**src/rtl/v_exec_ctrl_pkg.sv**
```systemverilog
// Shared types and constants for the vector execute controller: VALU opcode
// encodings, vector register geometry, FSM state encoding and default latencies.
package v_exec_ctrl_pkg;

  localparam int ALU_OP_W = 3;
  localparam int LANE_W   = 16;
  localparam int NLANES   = 4;
  localparam int VREG_W   = LANE_W * NLANES;

  localparam logic [ALU_OP_W-1:0] VALU_OP_NOP = 3'd0;
  localparam logic [ALU_OP_W-1:0] VALU_OP_ADD = 3'd1;
  localparam logic [ALU_OP_W-1:0] VALU_OP_MUL = 3'd2;

  localparam int VEXEC_ADD_LAT = 1;
  localparam int VEXEC_MUL_LAT = 3;

  typedef enum logic [1:0] {
    VEXEC_IDLE = 2'd0,
    VEXEC_EXEC = 2'd1,
    VEXEC_WB   = 2'd2
  } vexec_state_t;

endpackage

```
**src/rtl/v_exec_ctrl_if.sv**
```systemverilog
// Issue, ALU and writeback signals of the vector execute controller.
// slave = the controller itself, master = the surrounding decode/ALU/regfile.
interface v_exec_ctrl_if
  import v_exec_ctrl_pkg::*;
#(
  parameter int VADDR_W = 5,
  parameter int NVREG   = 32
);

  logic                issue_valid_i;
  logic                issue_ready_o;
  logic [ALU_OP_W-1:0] issue_opcode_i;
  logic [VADDR_W-1:0]  issue_vd_i;
  logic [VREG_W-1:0]   issue_v1_i;
  logic [VREG_W-1:0]   issue_v2_i;

  logic [ALU_OP_W-1:0] alu_opcode_o;
  logic [VREG_W-1:0]   alu_v1_o;
  logic [VREG_W-1:0]   alu_v2_o;
  logic [VREG_W-1:0]   alu_result_i;

  logic                wb_valid_o;
  logic                wb_ready_i;
  logic [VADDR_W-1:0]  wb_vd_o;
  logic [VREG_W-1:0]   wb_data_o;

  logic [NVREG-1:0]    pend_mask_o;
  logic                busy_o;
  logic                illegal_o;

  modport slave (
    input  issue_valid_i, issue_opcode_i, issue_vd_i, issue_v1_i, issue_v2_i,
    input  alu_result_i, wb_ready_i,
    output issue_ready_o, alu_opcode_o, alu_v1_o, alu_v2_o,
    output wb_valid_o, wb_vd_o, wb_data_o, pend_mask_o, busy_o, illegal_o
  );

  modport master (
    output issue_valid_i, issue_opcode_i, issue_vd_i, issue_v1_i, issue_v2_i,
    output alu_result_i, wb_ready_i,
    input  issue_ready_o, alu_opcode_o, alu_v1_o, alu_v2_o,
    input  wb_valid_o, wb_vd_o, wb_data_o, pend_mask_o, busy_o, illegal_o
  );

endinterface

```
**src/rtl/v_exec_lat_cnt.sv**
```systemverilog
// Loadable down-counter with a zero flag; times how long ALU inputs are held.
module v_exec_lat_cnt #(
  parameter int CNT_W = 2
) (
  input  logic             clk,
  input  logic             rst,
  input  logic             load,
  input  logic             dec,
  input  logic [CNT_W-1:0] load_val,
  output logic             zero
);

  logic [CNT_W-1:0] cnt;

  always_ff @(posedge clk or negedge rst) begin
    if (!rst) begin
      cnt <= '0;
    end else if (load) begin
      cnt <= load_val;
    end else if (dec) begin
      cnt <= cnt - 1'b1;
    end
  end

  assign zero = (cnt == '0);

endmodule

```
**src/rtl/v_exec_ctrl.sv**
```systemverilog
// Single-op issue/sequencing controller in front of the combinational vector ALU:
// holds operands for an opcode-dependent latency, then presents the result for writeback.
module v_exec_ctrl
  import v_exec_ctrl_pkg::*;
#(
  parameter int ADD_LAT = VEXEC_ADD_LAT,
  parameter int MUL_LAT = VEXEC_MUL_LAT,
  parameter int VADDR_W = 5,
  parameter int NVREG   = 32
) (
  input logic          clk,
  input logic          rst,
  v_exec_ctrl_if.slave bus
);

  localparam int MAX_LAT = (ADD_LAT > MUL_LAT) ? ADD_LAT : MUL_LAT;
  localparam int CNT_W   = (MAX_LAT > 1) ? $clog2(MAX_LAT) : 1;

  vexec_state_t        state;
  logic [ALU_OP_W-1:0] op_r;
  logic [VREG_W-1:0]   v1_r;
  logic [VREG_W-1:0]   v2_r;
  logic [VADDR_W-1:0]  vd_r;
  logic                wb_valid_r;
  logic [VREG_W-1:0]   wb_data_r;
  logic [NVREG-1:0]    pend_r;
  logic                illegal_r;

  logic                ready;
  logic                fire;
  logic                op_valid;
  logic                op_known;
  logic                cnt_zero;
  logic [CNT_W-1:0]    lat_m1;

  assign op_valid = (bus.issue_opcode_i == VALU_OP_ADD) || (bus.issue_opcode_i == VALU_OP_MUL);
  assign op_known = op_valid || (bus.issue_opcode_i == VALU_OP_NOP);
  // Accepting in WB lets a new op overlap the retiring writeback's accept cycle.
  assign ready    = (state == VEXEC_IDLE) || ((state == VEXEC_WB) && bus.wb_ready_i);
  assign fire     = bus.issue_valid_i && ready;
  assign lat_m1   = (bus.issue_opcode_i == VALU_OP_MUL) ? CNT_W'(MUL_LAT - 1)
                                                        : CNT_W'(ADD_LAT - 1);

  v_exec_lat_cnt #(.CNT_W(CNT_W)) u_lat_cnt (
    .clk      (clk),
    .rst      (rst),
    .load     (fire && op_valid),
    .dec      ((state == VEXEC_EXEC) && !cnt_zero),
    .load_val (lat_m1),
    .zero     (cnt_zero)
  );

  always_ff @(posedge clk or negedge rst) begin
    if (!rst) begin
      state      <= VEXEC_IDLE;
      op_r       <= VALU_OP_NOP;
      v1_r       <= '0;
      v2_r       <= '0;
      vd_r       <= '0;
      wb_valid_r <= 1'b0;
      wb_data_r  <= '0;
      pend_r     <= '0;
      illegal_r  <= 1'b0;
    end else begin
      illegal_r <= fire && !op_known;
      case (state)
        VEXEC_EXEC: begin
          if (cnt_zero) begin
            wb_data_r  <= bus.alu_result_i;
            wb_valid_r <= 1'b1;
            op_r       <= VALU_OP_NOP;
            state      <= VEXEC_WB;
          end
        end
        VEXEC_IDLE, VEXEC_WB: begin
          if ((state == VEXEC_WB) && bus.wb_ready_i) begin
            wb_valid_r <= 1'b0;
            pend_r     <= '0;
            state      <= VEXEC_IDLE;
          end
          // Later assignments win: a new op's pending bit overrides the retire clear.
          if (fire) begin
            v1_r <= bus.issue_v1_i;
            v2_r <= bus.issue_v2_i;
            vd_r <= bus.issue_vd_i;
            if (op_valid) begin
              op_r   <= bus.issue_opcode_i;
              pend_r <= {{(NVREG-1){1'b0}}, 1'b1} << bus.issue_vd_i;
              state  <= VEXEC_EXEC;
            end else begin
              op_r <= VALU_OP_NOP;
            end
          end
        end
        default: state <= VEXEC_IDLE;
      endcase
    end
  end

  assign bus.issue_ready_o = ready;
  assign bus.alu_opcode_o  = op_r;
  assign bus.alu_v1_o      = v1_r;
  assign bus.alu_v2_o      = v2_r;
  assign bus.wb_valid_o    = wb_valid_r;
  assign bus.wb_vd_o       = vd_r;
  assign bus.wb_data_o     = wb_data_r;
  assign bus.pend_mask_o   = pend_r;
  assign bus.busy_o        = (state != VEXEC_IDLE);
  assign bus.illegal_o     = illegal_r;

endmodule

```
**src/flat_wrapper.sv**
```systemverilog
// flat-port wrapper written by rule: the top's interface ports become plain ports
module v_exec_ctrl_flat import v_exec_ctrl_pkg::*;
#(
  parameter int ADD_LAT = VEXEC_ADD_LAT,
  parameter int MUL_LAT = VEXEC_MUL_LAT,
  parameter int VADDR_W = 5,
  parameter int NVREG   = 32
)
  (clk, rst, bus_issue_valid_i, bus_issue_opcode_i, bus_issue_vd_i, bus_issue_v1_i, bus_issue_v2_i, bus_alu_result_i, bus_wb_ready_i, bus_issue_ready_o, bus_alu_opcode_o, bus_alu_v1_o, bus_alu_v2_o, bus_wb_valid_o, bus_wb_vd_o, bus_wb_data_o, bus_pend_mask_o, bus_busy_o, bus_illegal_o);
  v_exec_ctrl_if #(.VADDR_W(VADDR_W), .NVREG(NVREG)) bus_i ();
  input logic clk;
  input logic rst;
  input wire logic [$bits(bus_i.issue_valid_i)-1:0] bus_issue_valid_i;
  input wire logic [$bits(bus_i.issue_opcode_i)-1:0] bus_issue_opcode_i;
  input wire logic [$bits(bus_i.issue_vd_i)-1:0] bus_issue_vd_i;
  input wire logic [$bits(bus_i.issue_v1_i)-1:0] bus_issue_v1_i;
  input wire logic [$bits(bus_i.issue_v2_i)-1:0] bus_issue_v2_i;
  input wire logic [$bits(bus_i.alu_result_i)-1:0] bus_alu_result_i;
  input wire logic [$bits(bus_i.wb_ready_i)-1:0] bus_wb_ready_i;
  output wire logic [$bits(bus_i.issue_ready_o)-1:0] bus_issue_ready_o;
  output wire logic [$bits(bus_i.alu_opcode_o)-1:0] bus_alu_opcode_o;
  output wire logic [$bits(bus_i.alu_v1_o)-1:0] bus_alu_v1_o;
  output wire logic [$bits(bus_i.alu_v2_o)-1:0] bus_alu_v2_o;
  output wire logic [$bits(bus_i.wb_valid_o)-1:0] bus_wb_valid_o;
  output wire logic [$bits(bus_i.wb_vd_o)-1:0] bus_wb_vd_o;
  output wire logic [$bits(bus_i.wb_data_o)-1:0] bus_wb_data_o;
  output wire logic [$bits(bus_i.pend_mask_o)-1:0] bus_pend_mask_o;
  output wire logic [$bits(bus_i.busy_o)-1:0] bus_busy_o;
  output wire logic [$bits(bus_i.illegal_o)-1:0] bus_illegal_o;
  assign bus_i.issue_valid_i = bus_issue_valid_i;
  assign bus_i.issue_opcode_i = bus_issue_opcode_i;
  assign bus_i.issue_vd_i = bus_issue_vd_i;
  assign bus_i.issue_v1_i = bus_issue_v1_i;
  assign bus_i.issue_v2_i = bus_issue_v2_i;
  assign bus_i.alu_result_i = bus_alu_result_i;
  assign bus_i.wb_ready_i = bus_wb_ready_i;
  assign bus_issue_ready_o = bus_i.issue_ready_o;
  assign bus_alu_opcode_o = bus_i.alu_opcode_o;
  assign bus_alu_v1_o = bus_i.alu_v1_o;
  assign bus_alu_v2_o = bus_i.alu_v2_o;
  assign bus_wb_valid_o = bus_i.wb_valid_o;
  assign bus_wb_vd_o = bus_i.wb_vd_o;
  assign bus_wb_data_o = bus_i.wb_data_o;
  assign bus_pend_mask_o = bus_i.pend_mask_o;
  assign bus_busy_o = bus_i.busy_o;
  assign bus_illegal_o = bus_i.illegal_o;
  v_exec_ctrl #(.ADD_LAT(ADD_LAT), .MUL_LAT(MUL_LAT), .VADDR_W(VADDR_W), .NVREG(NVREG)) u_core (.clk(clk), .rst(rst), .bus(bus_i));
endmodule
```
**config.mk**
```make
export PLATFORM = ihp-sg13g2
export DESIGN_NAME = v_exec_ctrl_flat
export DESIGN_NICKNAME = d
export VERILOG_FILES = /design/src/rtl/v_exec_ctrl_pkg.sv /design/src/rtl/v_exec_ctrl_if.sv /design/src/rtl/v_exec_lat_cnt.sv /design/src/rtl/v_exec_ctrl.sv /design/src/flat_wrapper.sv
export SDC_FILE = /design/constraint.sdc
export NUM_CORES = 1
export LEC_CHECK = 0
export BUFFER_PORTS_ARGS = -buffer_cell sg13g2_buf_2
export CAP_MARGIN = 5
export CORE_MARGIN = 30
export CORE_UTILIZATION = 38
export CTS_BUF_LIST = sg13g2_buf_2 sg13g2_buf_4 sg13g2_buf_8
export DETAILED_ROUTE_END_ITERATION = 7
export PLACE_DENSITY = 0.72
export SYNTH_ARGS = -nofsm -noshare
export SYNTH_HDL_FRONTEND = slang
export SYNTH_HIERARCHICAL = 1
export SYNTH_SLANG_ARGS = --single-unit
```
**constraint.sdc**
```tcl
create_clock -name clk -period 2.5 [get_ports clk]
set_input_delay 0.5 -clock clk [delete_from_list [all_inputs] [get_ports clk]]
set_output_delay 0.5 -clock clk [all_outputs]
set_load 0.02 [all_outputs]
```
# Word level (Yosys, flattened, before mapping)
# Cells that the tools add are included.
# Widths: inputs -> output; s select.
totals:
  regBits: 238
  wordCells: 58
  out_inout_bits: 236
  input_bits: 204
op_classes:
  n_reduce_logical: 21
  shift: 1
  n_mux: 18
  add_sub_neg: 1
  n_eq_ne: 7
ops:
  columns: ["cell", "count"]
  rows:
  - ["$mux 32", 3]
  - ["$shl 1x5->32 const A", 1]
  - ["$mux 2", 7]
  - ["$mux 3", 3]
  - ["$ne 2x1->1 const B", 3]
  - ["$pmux 3 s2", 1]
  - ["$reduce_and 3->1", 2]
  - ["$reduce_bool 2->1", 3]
  - ["$logic_and 1x1->1", 5]
  - ["$logic_not 2->1", 2]
  - ["$pmux 2 s2", 1]
  - ["$reduce_and 2->1", 2]
  - ["$eq 3x1->1 const B", 1]
  - ["$eq 3x2->1 const B", 1]
  - ["$logic_not 3->1", 1]
  - ["$logic_or 1x1->1", 3]
  - ["$eq 2x1->1 const B", 1]
  - ["$eq 2x2->1 const B", 1]
  - ["$logic_not 1->1", 2]
  - ["$mux 1", 2]
  - ["$pmux 1 s2", 1]
  - ["$reduce_or 2->1", 1]
  - ["$sub 2x1->2 const B", 1]

# Longest topological paths before layout
# Gate-level depths: netlist (run 1).
logic_depth:
  word_depth: 6
  mapped_depth: 8
  mapped_depth_nobuf: 5

# By module
# The synthesis (run 1) kept the hierarchy.
by_module_without_submodules:
  columns: ["module", "n_inst", "seq_area_each_um2", "cells_each", "area_each_um2"]
  rows:
  - ["v_exec_ctrl", 1, 11512.4, 612, 17648.7]
  - ["v_exec_lat_cnt", 1, 98.0, 10, 179.6]

# Worst setup path before layout (run 1)
# No wires, ideal clock.
synth_path:
  path_type: "input port to output port"
  start: "input bus_wb_ready_i"
  end: "output bus_issue_ready_o"
  t_required_ps: 2000
  path_buffers: 2
  stages: 4
  slack_ps: 1137
  t_arrival_ps: 863
  cell_sequence: "nand3b_1 buf_2 buf_2 nand2_1"
synth_between:
  elab_chain_cells: 2
synth_lines:
  columns: ["element", "line", "rtl"]
  rows:
  - ["start: declaration", "flat_wrapper.sv:19", "input wire logic [$bits(bus_i.wb_ready_i)-1:0] bus_wb_ready_i;"]
  - ["$logic_and 1x1->1", "v_exec_ctrl.sv:39", "assign ready = (state == VEXEC_IDLE) || ((state == VEXEC_WB) && bus.wb_ready_i);"]
  - ["$logic_or 1x1->1", "v_exec_ctrl.sv:39", null]
  - ["end: declaration", "flat_wrapper.sv:20", "output wire logic [$bits(bus_i.issue_ready_o)-1:0] bus_issue_ready_o;"]
# No other way between the ends.

# Worst setup path in the final report (run 1)
layout_path:
  start: "register u_core.state[0]"
  end: "output bus_issue_ready_o"
layout_between:
  elab_chain_cells: 3
  elab_cells_between_ends: 4
  cone_classes: "eq/ne (1); reduce/logical (3)"
layout_lines:
  columns: ["element", "line", "rtl"]
  rows:
  - ["start: declaration", "v_exec_ctrl.sv:19", "vexec_state_t state;"]
  - ["start signal: assignment", "v_exec_ctrl.sv:55", "state <= VEXEC_IDLE;"]
  - ["start signal: assignment", "v_exec_ctrl.sv:72", "state <= VEXEC_WB;"]
  - ["start signal: assignment", "v_exec_ctrl.sv:79", "state <= VEXEC_IDLE;"]
  - ["$eq 2x2->1", "v_exec_ctrl.sv:39", null]
  - ["$logic_and 1x1->1", "v_exec_ctrl.sv:39", null]
  - ["$logic_or 1x1->1 (*)", "v_exec_ctrl.sv:39", null]
# Every way passes the cells marked *; elsewhere a longest branch is shown, timed or not.

==> results.py, run 1 <==
metrics = {
    "worst_setup_path": {
        "regToRegSetupSlack_ns": 1.03,
        "critical_path_required_ns": 2.00,
        "worstPathMaxFanout": 8,
        "path_class": "reg2out",
        "r2r_cells": 5,
        "cp.arrival_ns": 1.16,
        "cp-start-kind": "flop",
        "cp-end-kind": "output port",
    },
    "layout": {
        "nets": 1353,
        "antennaDiodeCount": 0,
        "synthToLayoutAreaGrowth_pct": 26.04,
        "drive_above_1_share_pct": 42.61,
    },
    "synth": {
        "ys_ff_latch": 237,
        "synth_area_leaders": "dfrbpq_1 65%, mux2_1 24%, buf_16 3.6%, and2_1 1.6%, buf_8 1.1%",
        "synth.area.mux_share_pct": 23.51,
        "synthDistinctLibCells": 28,
        "synthTopCellsByCount": "237 x dfrbpq_1, 231 x mux2_1, 32 x and2_1, 24 x nor2_1, 14 x buf_16",
        "synthXorXnorAreaFrac_pct": 0.2442,
        "syn_avg_cell_area_um2": 28.66,
        "synth_top_area_cell": "dfrbpq_1",
        "synth-warning-count": 5,
        "ys_seq_area_share_pct": 65.12,
        "synth_compound_area_share_pct": 0.3053,
        "netlist_area_um2": 17830,
        "yosysMostFrequentCell": "dfrbpq_1",
        "syn_inst": 622,
        "synth-main-ff-cell": "dfrbpq_1",
        "synth_top_area_share_pct": 65.12,
        "synth_comb_area_leader": "multiplexers",
        "synthSimpleGateAreaFrac_pct": 5.068,
    },
    "route": {
        "vias": 6434,
        "drtIter0Drc": 262,
        "dr.pass1.iters": 4,
        "post_drt_wl_per_cell_um": 40.54,
        "vias_per_cell": 5.595,
        "drc_errors": 0,
        "finalWirelength_um": 46630,
        "ant_nets": 0,
    },
    "timing": {
        "finalHoldViolations": 0,
        "final_max_slew_viol_count": 0,
        "drv_fanout": 0,
        "skew_ns": 0.006541,
        "setup_viol": 0,
        "worst_pin_slew_ns": 0.4327,
        "max_freq_mhz": 600.9,
        "holdWs_ns": 0.2890,
        "period_needed_ns": 1.664,
        "rsz0062_at_grt": "no",
        "setup_tns_ns": 0,
        "maxSlewHeadroom_pct": 82.74,
        "fin_ws_ns": 0.8358,
        "finalCritPeriodShare_pct": 66.57,
    },
    "place": {
        "portBuffers": 438,
        "place.detailed.hpwl_um": 39600,
        "routabilityCongestion": 0.6409,
        "place_worst_setup_slack_ns": 0.7494,
    },
    "global_route": {
        "grt_max_degree": 9,
        "grt_remaining_overflow": 0,
        "grt_pass1_vias": 7423,
        "grt_use_total_pct": 7.764,
        "grt_pass1_wl_um": 64380,
        "antenna_found_initial": 0,
    },
    "cts": {
        "cts_setup_buffers": 0,
        "clock-sinks": 237,
        "root_buffer": "buf_8",
        "cts_made_buffers": 39,
        "ctsLongestPathBuffers": 3,
        "clock_latency_ns": 0.27,
        "cts-resized-gates": 0,
        "htree_levels": 3,
        "holdBufCountCts": 0,
        "cts_tree": "built",
        "clk_pin_slew_ns": 0.03,
    },
    "power_and_ir_drop": {
        "power_density_nw_per_um2": 645.5,
        "p_leak_nw": 1673,
        "ir_drop_mv": 8.895,
        "power.total_mw": 14.51,
    },
    "status": {
        "status": "finished clean",
    },
    "run": {
        "cap_violations": 0,
    },
    "die": {
        "core_area_um2": 46540,
        "dieArea_um2": 76510,
        "top_level_ports": 440,
        "rows": 57,
        "die_w_um": 276.6,
        "die_h_um": 276.6,
        "initial_core_util_pct": 38.31,
        "taps": 0,
    },
    "min_path": {
        "hp-class": "reg2reg",
        "min_path_cells": 2,
    },
}
[final cells by class]
| cell class | instances | area [µm²] |
|---|---|---|
| flip-flops and latches | 237 | 11610 |
| tie cells | 2 | 14.52 |
| inverters | 4 | 21.77 |
| multi-input cells | 340 | 5193 |
| clock buffers | 42 | 990.7 |
| fillers | 2587 | 24070 |
| repair buffers | 525 | 4641 |
[kinds of logic (layout without fill, tap and decap cells)]
family,after synthesis,count (layout)
AOI/OAI and AO/OA,6,6
xor gates and xnor gates,3,3
buffers and inverters,44,571
DFF,237,237
muxes,231,231
other,1,2
and+or+nand+nor,100,100
[critical path, stage by stage, from the launching register on]
cell and delay [ns]:
dfrbpq_1 0.18, buf_1 0.14, nand3b_1 0.35, nand2_1 0.10, buf_2 0.13
[layer usage]
layer	global-route usage [%]	vias to the layer above	routed length [µm]
Metal3	14.11	49	23400
Metal1	-	3404	-
Metal2	17.19	2981	22880
Metal4	0	0	339
Metal5	0	-	0
[power breakdown]
part           total, mW  switching (mW)  internal, mW
sequential          7.91           0.554          7.35
combinational       4.43            2.29          2.15
clock               2.17           0.927          1.24
[flip-flops by register name, indices dropped and copies added (netlist names)]
| name | flops |
|---|---|
| u_core/bus.pend_mask_o | 32 |
| u_core/u_lat_cnt/cnt | 2 |
| u_core/bus.wb_vd_o | 5 |
| u_core/bus.wb_data_o | 64 |
| u_core/bus.alu_v1_o | 64 |
| u_core/bus.illegal_o | 1 |
| u_core/bus.alu_opcode_o | 2 |
| u_core/bus.wb_valid_o | 1 |
| u_core/state | 2 |
| u_core/bus.alu_v2_o | 64 |
[final timing paths]
| path | to | from |
|---|---|---|
| worst min register to register | u_core/bus.wb_valid_o$_DFFE_PN0P_ | u_core/bus.wb_valid_o$_DFFE_PN0P_ |
| worst max-delay path | bus_issue_ready_o | u_core/state[0]$_DFFE_PN0P_ |
| worst max register to register | u_core/bus.wb_data_o[29]$_DFFE_PN0P_ | u_core/u_lat_cnt/cnt[0]$_DFFE_PN0P_ |
| min in group asynchronous | u_core/bus.alu_v1_o[31]$_DFFE_PN0P_ | rst |
| worst min-delay path | u_core/bus.wb_valid_o$_DFFE_PN0P_ | u_core/bus.wb_valid_o$_DFFE_PN0P_ |
| max in group asynchronous | u_core/bus.alu_v2_o[0]$_DFFE_PN0P_ | rst |
[through the flow]
step	utilization, %	instances	area (µm²)
6_report	48.28	1150	22470
5_1_grt	48.28	1150	22470
4_1_cts	48.28	1150	22470
3_5_place_dp	46.16	1108	21480
3_3_place_gp	46.16	1108	21480
2_1_floorplan	-	623	17840
[cells in the final DEF, fill, tap and decap left out, types with 3 or more instances in the layout]
cell      count
buf_2       440
buf_1        83
nor3_1        9
nand3b_1      5
o21ai_1       5
nand2_1       7
buf_8        44
mux2_1      231
and2_1       32
nor2_1       24
nand2b_1      8
nor4_1        5
inv_1         4
nor2b_2       3
dfrbpq_1    237
Note: power is estimated with default switching activity, not from simulation.
==> run 2: changes to the inputs <==
PLACE_DENSITY = 0.74   (was 0.72)
clock period = 1.5 ns   (was 2.5 ns; I/O delays follow)
==> results.py, run 2 (synthesis gave the netlist of run 1 again) <==
metrics = {
    "status": {
        "status": "finished clean",
    },
    "cts": {
        "htree_levels": 3,
        "clock-sinks": 237,
        "ctsLongestPathBuffers": 3,
        "cts_tree": "built",
        "clock_latency_ns": 0.27,
        "clk_pin_slew_ns": 0.03,
        "cts-resized-gates": 0,
        "cts_setup_buffers": 0,
        "holdBufCountCts": 0,
        "root_buffer": "buf_8",
        "cts_made_buffers": 39,
    },
    "timing": {
        "finalHoldViolations": 0,
        "rsz0062_at_grt": "no",
        "setup_tns_ns": 0,
        "worst_pin_slew_ns": 0.3186,
        "final_max_slew_viol_count": 0,
        "skew_ns": 0.005626,
        "max_freq_mhz": 794.8,
        "drv_fanout": 0,
        "fin_ws_ns": 0.2418,
        "maxSlewHeadroom_pct": 87.30,
        "period_needed_ns": 1.258,
        "setup_viol": 0,
        "finalCritPeriodShare_pct": 83.88,
    },
    "die": {
        "initial_core_util_pct": 38.31,
        "core_area_um2": 46540,
        "die_h_um": 276.6,
        "die_w_um": 276.6,
        "rows": 57,
        "top_level_ports": 440,
        "taps": 0,
        "dieArea_um2": 76510,
    },
    "layout": {
        "regArea_um2": 11610,
        "layout_commonest_cell": "buf_2",
        "synthToLayoutAreaGrowth_pct": 27.02,
        "drive_above_1_share_pct": 45.01,
        "num-fill-cells": 2539,
        "multi_input_area_um2": 5193,
        "final_cell_mix": "468 x buf_2, 237 x dfrbpq_1, 231 x mux2_1",
        "antennaDiodeCount": 0,
        "nets": 1364,
        "final_area_um2": 22650,
    },
    "route": {
        "drc_errors": 0,
        "vias_per_cell": 5.660,
        "wl_metal4_um": 234,
        "dr_wl_metal3_um": 22960,
        "wirelength_metal2_um": 23310,
        "dr.pass1.iters": 4,
        "vias": 6577,
        "ant_nets": 0,
        "post_drt_wl_per_cell_um": 40.02,
        "finalWirelength_um": 46500,
        "drtIter0Drc": 196,
    },
    "power_and_ir_drop": {
        "p_leak_nw": 1675,
        "ir_drop_mv": 11.68,
        "power.total_mw": 24.28,
        "power_density_nw_per_um2": 1072,
    },
    "global_route": {
        "antenna_found_initial": 0,
        "grt_use_total_pct": 7.712,
        "grt_remaining_overflow": 0,
        "grt_max_degree": 9,
        "grt_pass1_vias": 7480,
        "grt_pass1_wl_um": 64310,
    },
    "place": {
        "place.detailed.hpwl_um": 39440,
        "portBuffers": 438,
        "routabilityCongestion": 0.6333,
        "place_worst_setup_slack_ns": 0.1983,
        "place_area_um2": 21670,
    },
    "worst_setup_path": {
        "worstPathMaxFanout": 6,
        "cp-start-kind": "flop",
        "critical_path_required_ns": 1.20,
        "cp.arrival_ns": 0.96,
        "cp-end-kind": "output port",
        "path_class": "reg2out",
    },
    "min_path": {
        "hp-class": "in2reg",
    },
    "run": {
        "cap_violations": 0,
    },
}
[run 2: changes by cell type in the layout (fill, tap and decap cells not counted)]
cell and delta:
inv_1 +1, inv_2 +1, buf_1 -22, buf_4 +3
buf_8 +1, buf_2 +28
[run 2: power by group]
part	switching, mW	internal, mW
registers	0.926	12.3
logic	3.87	3.66
clock network	1.55	2.02
[run 2: critical path, cell delays in order, from the launching register on]
cell and delay [ns]:
dfrbpq_1 0.22, buf_1 0.12, nand3b_1 0.17, nand2_1 0.07, buf_2 0.11
[run 2: worst paths after layout]
kind                       slack (ns)  cells past startpoint                                   end                           startpoint
max                              0.24                      4                     bus_issue_ready_o          u_core/state[0]$_DFFE_PN0P_
max reg2reg                      0.27                      5  u_core/bus.wb_data_o[29]$_DFFE_PN0P_  u_core/u_lat_cnt/cnt[0]$_DFFE_PN0P_
min in group asynchronous        0.29                      1   u_core/bus.alu_v1_o[61]$_DFFE_PN0P_                                  rst
min reg2reg                      0.29                      2     u_core/bus.wb_valid_o$_DFFE_PN0P_    u_core/bus.wb_valid_o$_DFFE_PN0P_
max in group asynchronous        0.67                      4  u_core/bus.wb_data_o[39]$_DFFE_PN0P_                                  rst
min                              0.22                      2           u_core/state[1]$_DFFE_PN0P_                       bus_wb_ready_i
[run 2: metal layers]
layer | global-route usage, % | up-vias | share of wire [%]
Metal1 | - | 3439 | -
Metal2 | 17.39 | 3104 | 50
Metal3 | 13.77 | 34 | 49
Metal4 | 0 | 0 | 0.50
Metal5 | 0 | - | 0
[run 2: area by class of cell]
| type | count | area share, % |
|---|---|---|
| Sequential cell | 237 | 51.27 |
| Timing Repair Buffer | 536 | 21.31 |
| Multi-Input combinational cell | 340 | 22.93 |
| Clock inverter | 2 | 0.05609 |
| Inverter | 4 | 0.09615 |
| Clock buffer | 41 | 4.270 |
| Tie cell | 2 | 0.06410 |
[run 2: through the flow]
| step | util (%) | std cells | hold WS [ns] |
|---|---|---|---|
| CTS | 48.66 | 1162 | 0.1937 |
| detailed placement | 46.55 | 1119 | 0.2806 |
| global route | 48.66 | 1162 | 0.1833 |
| global placement | 46.52 | 1117 | 0.2779 |
| floorplan | - | 623 | 0.3232 |
| finish | 48.66 | 1162 | 0.2154 |
==> run 3: changes to the inputs <==
ABC_AREA = 1   (was not set)
PLACE_DENSITY = 0.72   (was 0.74)
clock period = 1.3 ns   (was 1.5 ns; I/O delays follow)
==> results.py, run 3 <==
metrics = {
    "status": {
        "status": "finished clean",
    },
    "cts": {
        "htree_levels": 3,
        "cts_setup_buffers": 0,
        "clock-sinks": 237,
        "cts_made_buffers": 39,
        "cts-resized-gates": 0,
        "clock_latency_ns": 0.27,
        "clk_pin_slew_ns": 0.03,
        "ctsLongestPathBuffers": 3,
        "root_buffer": "buf_8",
        "holdBufCountCts": 0,
        "cts_tree": "built",
    },
    "place": {
        "portBuffers": 438,
        "place.detailed.hpwl_um": 41370,
        "place_area_um2": 22030,
        "routabilityCongestion": 0.6312,
    },
    "worst_setup_path": {
        "cp-start-kind": "flop",
        "path_cells": "nor2_1 > nand3_1 > buf_4 > buf_8 > buf_1 > mux2_1",
        "worst-path-buf-inv": 3,
        "critical_path_required_ns": 1.45,
        "worstPathMaxFanout": 8,
        "slowest_stage": "dfrbpq_1",
        "crit_family": "buffers and inverters",
        "path_class": "reg2reg",
        "critPathMaxStageDelay_ns": 0.20,
        "cp-end-kind": "flop",
        "cp.arrival_ns": 1.29,
    },
    "synth": {
        "syn_avg_cell_area_um2": 25.87,
        "ys_seq_area_share_pct": 65.89,
        "syn_inst": 681,
        "synth_area_leaders": "dfrbpq_1 66%, mux2_1 20%, buf_8 3.3%, nand2_1 3.2%, nor2b_1 1.6%",
        "synth-main-ff-cell": "dfrbpq_1",
        "yosysMostFrequentCell": "dfrbpq_1",
        "synth-warning-count": 5,
        "synthDistinctLibCells": 24,
        "synthTopCellsByCount": "237 x dfrbpq_1, 192 x mux2_1, 78 x nand2_1, 32 x nor2b_1, 28 x nand3_1",
        "synth_top_area_share_pct": 65.89,
        "ys_ff_latch": 237,
        "netlist_area_um2": 17620,
        "synth_top_area_cell": "dfrbpq_1",
    },
    "route": {
        "post_drt_wl_per_cell_um": 39.16,
        "drtIter0Drc": 269,
        "vias": 7026,
        "drc_errors": 0,
        "dr.pass1.iters": 4,
        "finalWirelength_um": 48440,
        "ant_nets": 0,
        "vias_per_cell": 5.680,
    },
    "timing": {
        "period_needed_ns": 1.140,
        "rsz0062_at_grt": "no",
        "maxSlewHeadroom_pct": 90.10,
        "worst_pin_slew_ns": 0.2481,
        "finalCritPeriodShare_pct": 87.70,
        "finalHoldViolations": 0,
        "final_max_slew_viol_count": 0,
        "skew_ns": 0.004478,
        "drv_fanout": 0,
        "holdWs_ns": 0.1789,
        "setup_viol": 0,
        "setup_tns_ns": 0,
        "max_freq_mhz": 877.1,
    },
    "layout": {
        "layout_commonest_cell": "buf_2",
        "num-fill-cells": 2472,
        "antennaDiodeCount": 0,
        "final_area_um2": 23010,
        "final_cell_mix": "468 x buf_2, 237 x dfrbpq_1, 192 x mux2_1",
        "nets": 1439,
        "multi_input_area_um2": 5204,
        "synthToLayoutAreaGrowth_pct": 30.57,
        "regArea_um2": 11610,
        "drive_above_1_share_pct": 45.43,
        "utilization_pct": 50.54,
    },
    "power_and_ir_drop": {
        "ir_drop_mv": 14.06,
        "power_density_nw_per_um2": 1153,
        "p_leak_nw": 1587,
        "power.total_mw": 26.52,
    },
    "global_route": {
        "grt_use_total_pct": 8.055,
        "grt_pass1_vias": 7620,
        "grt_max_degree": 9,
        "grt_pass1_wl_um": 66590,
        "grt_remaining_overflow": 0,
        "antenna_found_initial": 0,
    },
    "die": {
        "die_w_um": 275.3,
        "die_h_um": 275.3,
        "top_level_ports": 440,
        "rows": 56,
        "core_area_um2": 45520,
        "taps": 0,
        "initial_core_util_pct": 38.71,
        "dieArea_um2": 75810,
    },
    "min_path": {
        "hp-class": "in2reg",
    },
    "run": {
        "cap_violations": 0,
    },
}
==> run 3: changes by cell type after synthesis, moves of 17 or more <==
cell | previous run | this run
and2_1 | 32 | 0
buf_8 | 8 | 25
mux2_1 | 231 | 192
nand2_1 | 7 | 78
nand2_2 | 0 | 21
nand3_1 | 1 | 28
nor2b_1 | 0 | 32
==> run 3: power breakdown <==
group / internal, mW / switching (mW)
logic: 3.71 / 4.12
registers: 13.7 / 0.919
clock network: 2.33 / 1.79
total: 19.7 / 6.83
==> run 3: logic make-up after synthesis <==
family	count (synthesis)	synth area share, %
AOI/OAI and AO/OA	10	0.5767
and+or+nand+nor	190	9.103
xor gates and xnor gates	1	0.08238
buffers and inverters	50	4.531
other	1	0.04119
DFF	237	65.89
muxes	192	19.77
==> run 3: layer usage <==
| metal | GRT usage [%] | routed length (µm) |
|---|---|---|
| Metal2 | 17.65 | 23550 |
| Metal3 | 14.70 | 24470 |
| Metal4 | 0.1067 | 426 |
| Metal5 | 0 | 4 |
==> run 3: per-stage QoR <==
| stage | worst slack (ns) | std cells |
|---|---|---|
| after floorplan | 0.2289 | 682 |
| after global placement | 0.08171 | 1194 |
| after detailed placement | 0.06507 | 1194 |
| after CTS | 0.1492 | 1237 |
| after global routing | 0.06834 | 1237 |
| final | 0.1599 | 1237 |
==> run 3: layout make-up <==
type	count	share of cell area (%)
tie	2	0.06309
timing repair buffer	548	22.18
multi-input combinational	393	22.62
sequential	237	50.47
clock inverter	2	0.05521
clock buffer	41	4.203
inverter	14	0.4180
==> run 3: worst paths after layout <==
path                       cells past startpoint                                 from  slack, ns                                    end
max in group asynchronous                      3                                  rst       0.54  u_core/bus.pend_mask_o[1]$_DFFE_PN0P_
setup reg to reg                               6  u_core/u_lat_cnt/cnt[0]$_DFFE_PN0P_       0.16   u_core/bus.wb_data_o[48]$_DFFE_PN0P_
setup / recovery                               6  u_core/u_lat_cnt/cnt[0]$_DFFE_PN0P_       0.16   u_core/bus.wb_data_o[48]$_DFFE_PN0P_
min in group asynchronous                      2                                  rst       0.40   u_core/bus.wb_data_o[40]$_DFFE_PN0P_
hold / removal                                 2                 bus_alu_result_i[19]       0.18   u_core/bus.wb_data_o[19]$_DFFE_PN0P_
hold reg to reg                                2    u_core/bus.wb_vd_o[3]$_DFFE_PN0P_       0.30      u_core/bus.wb_vd_o[3]$_DFFE_PN0P_
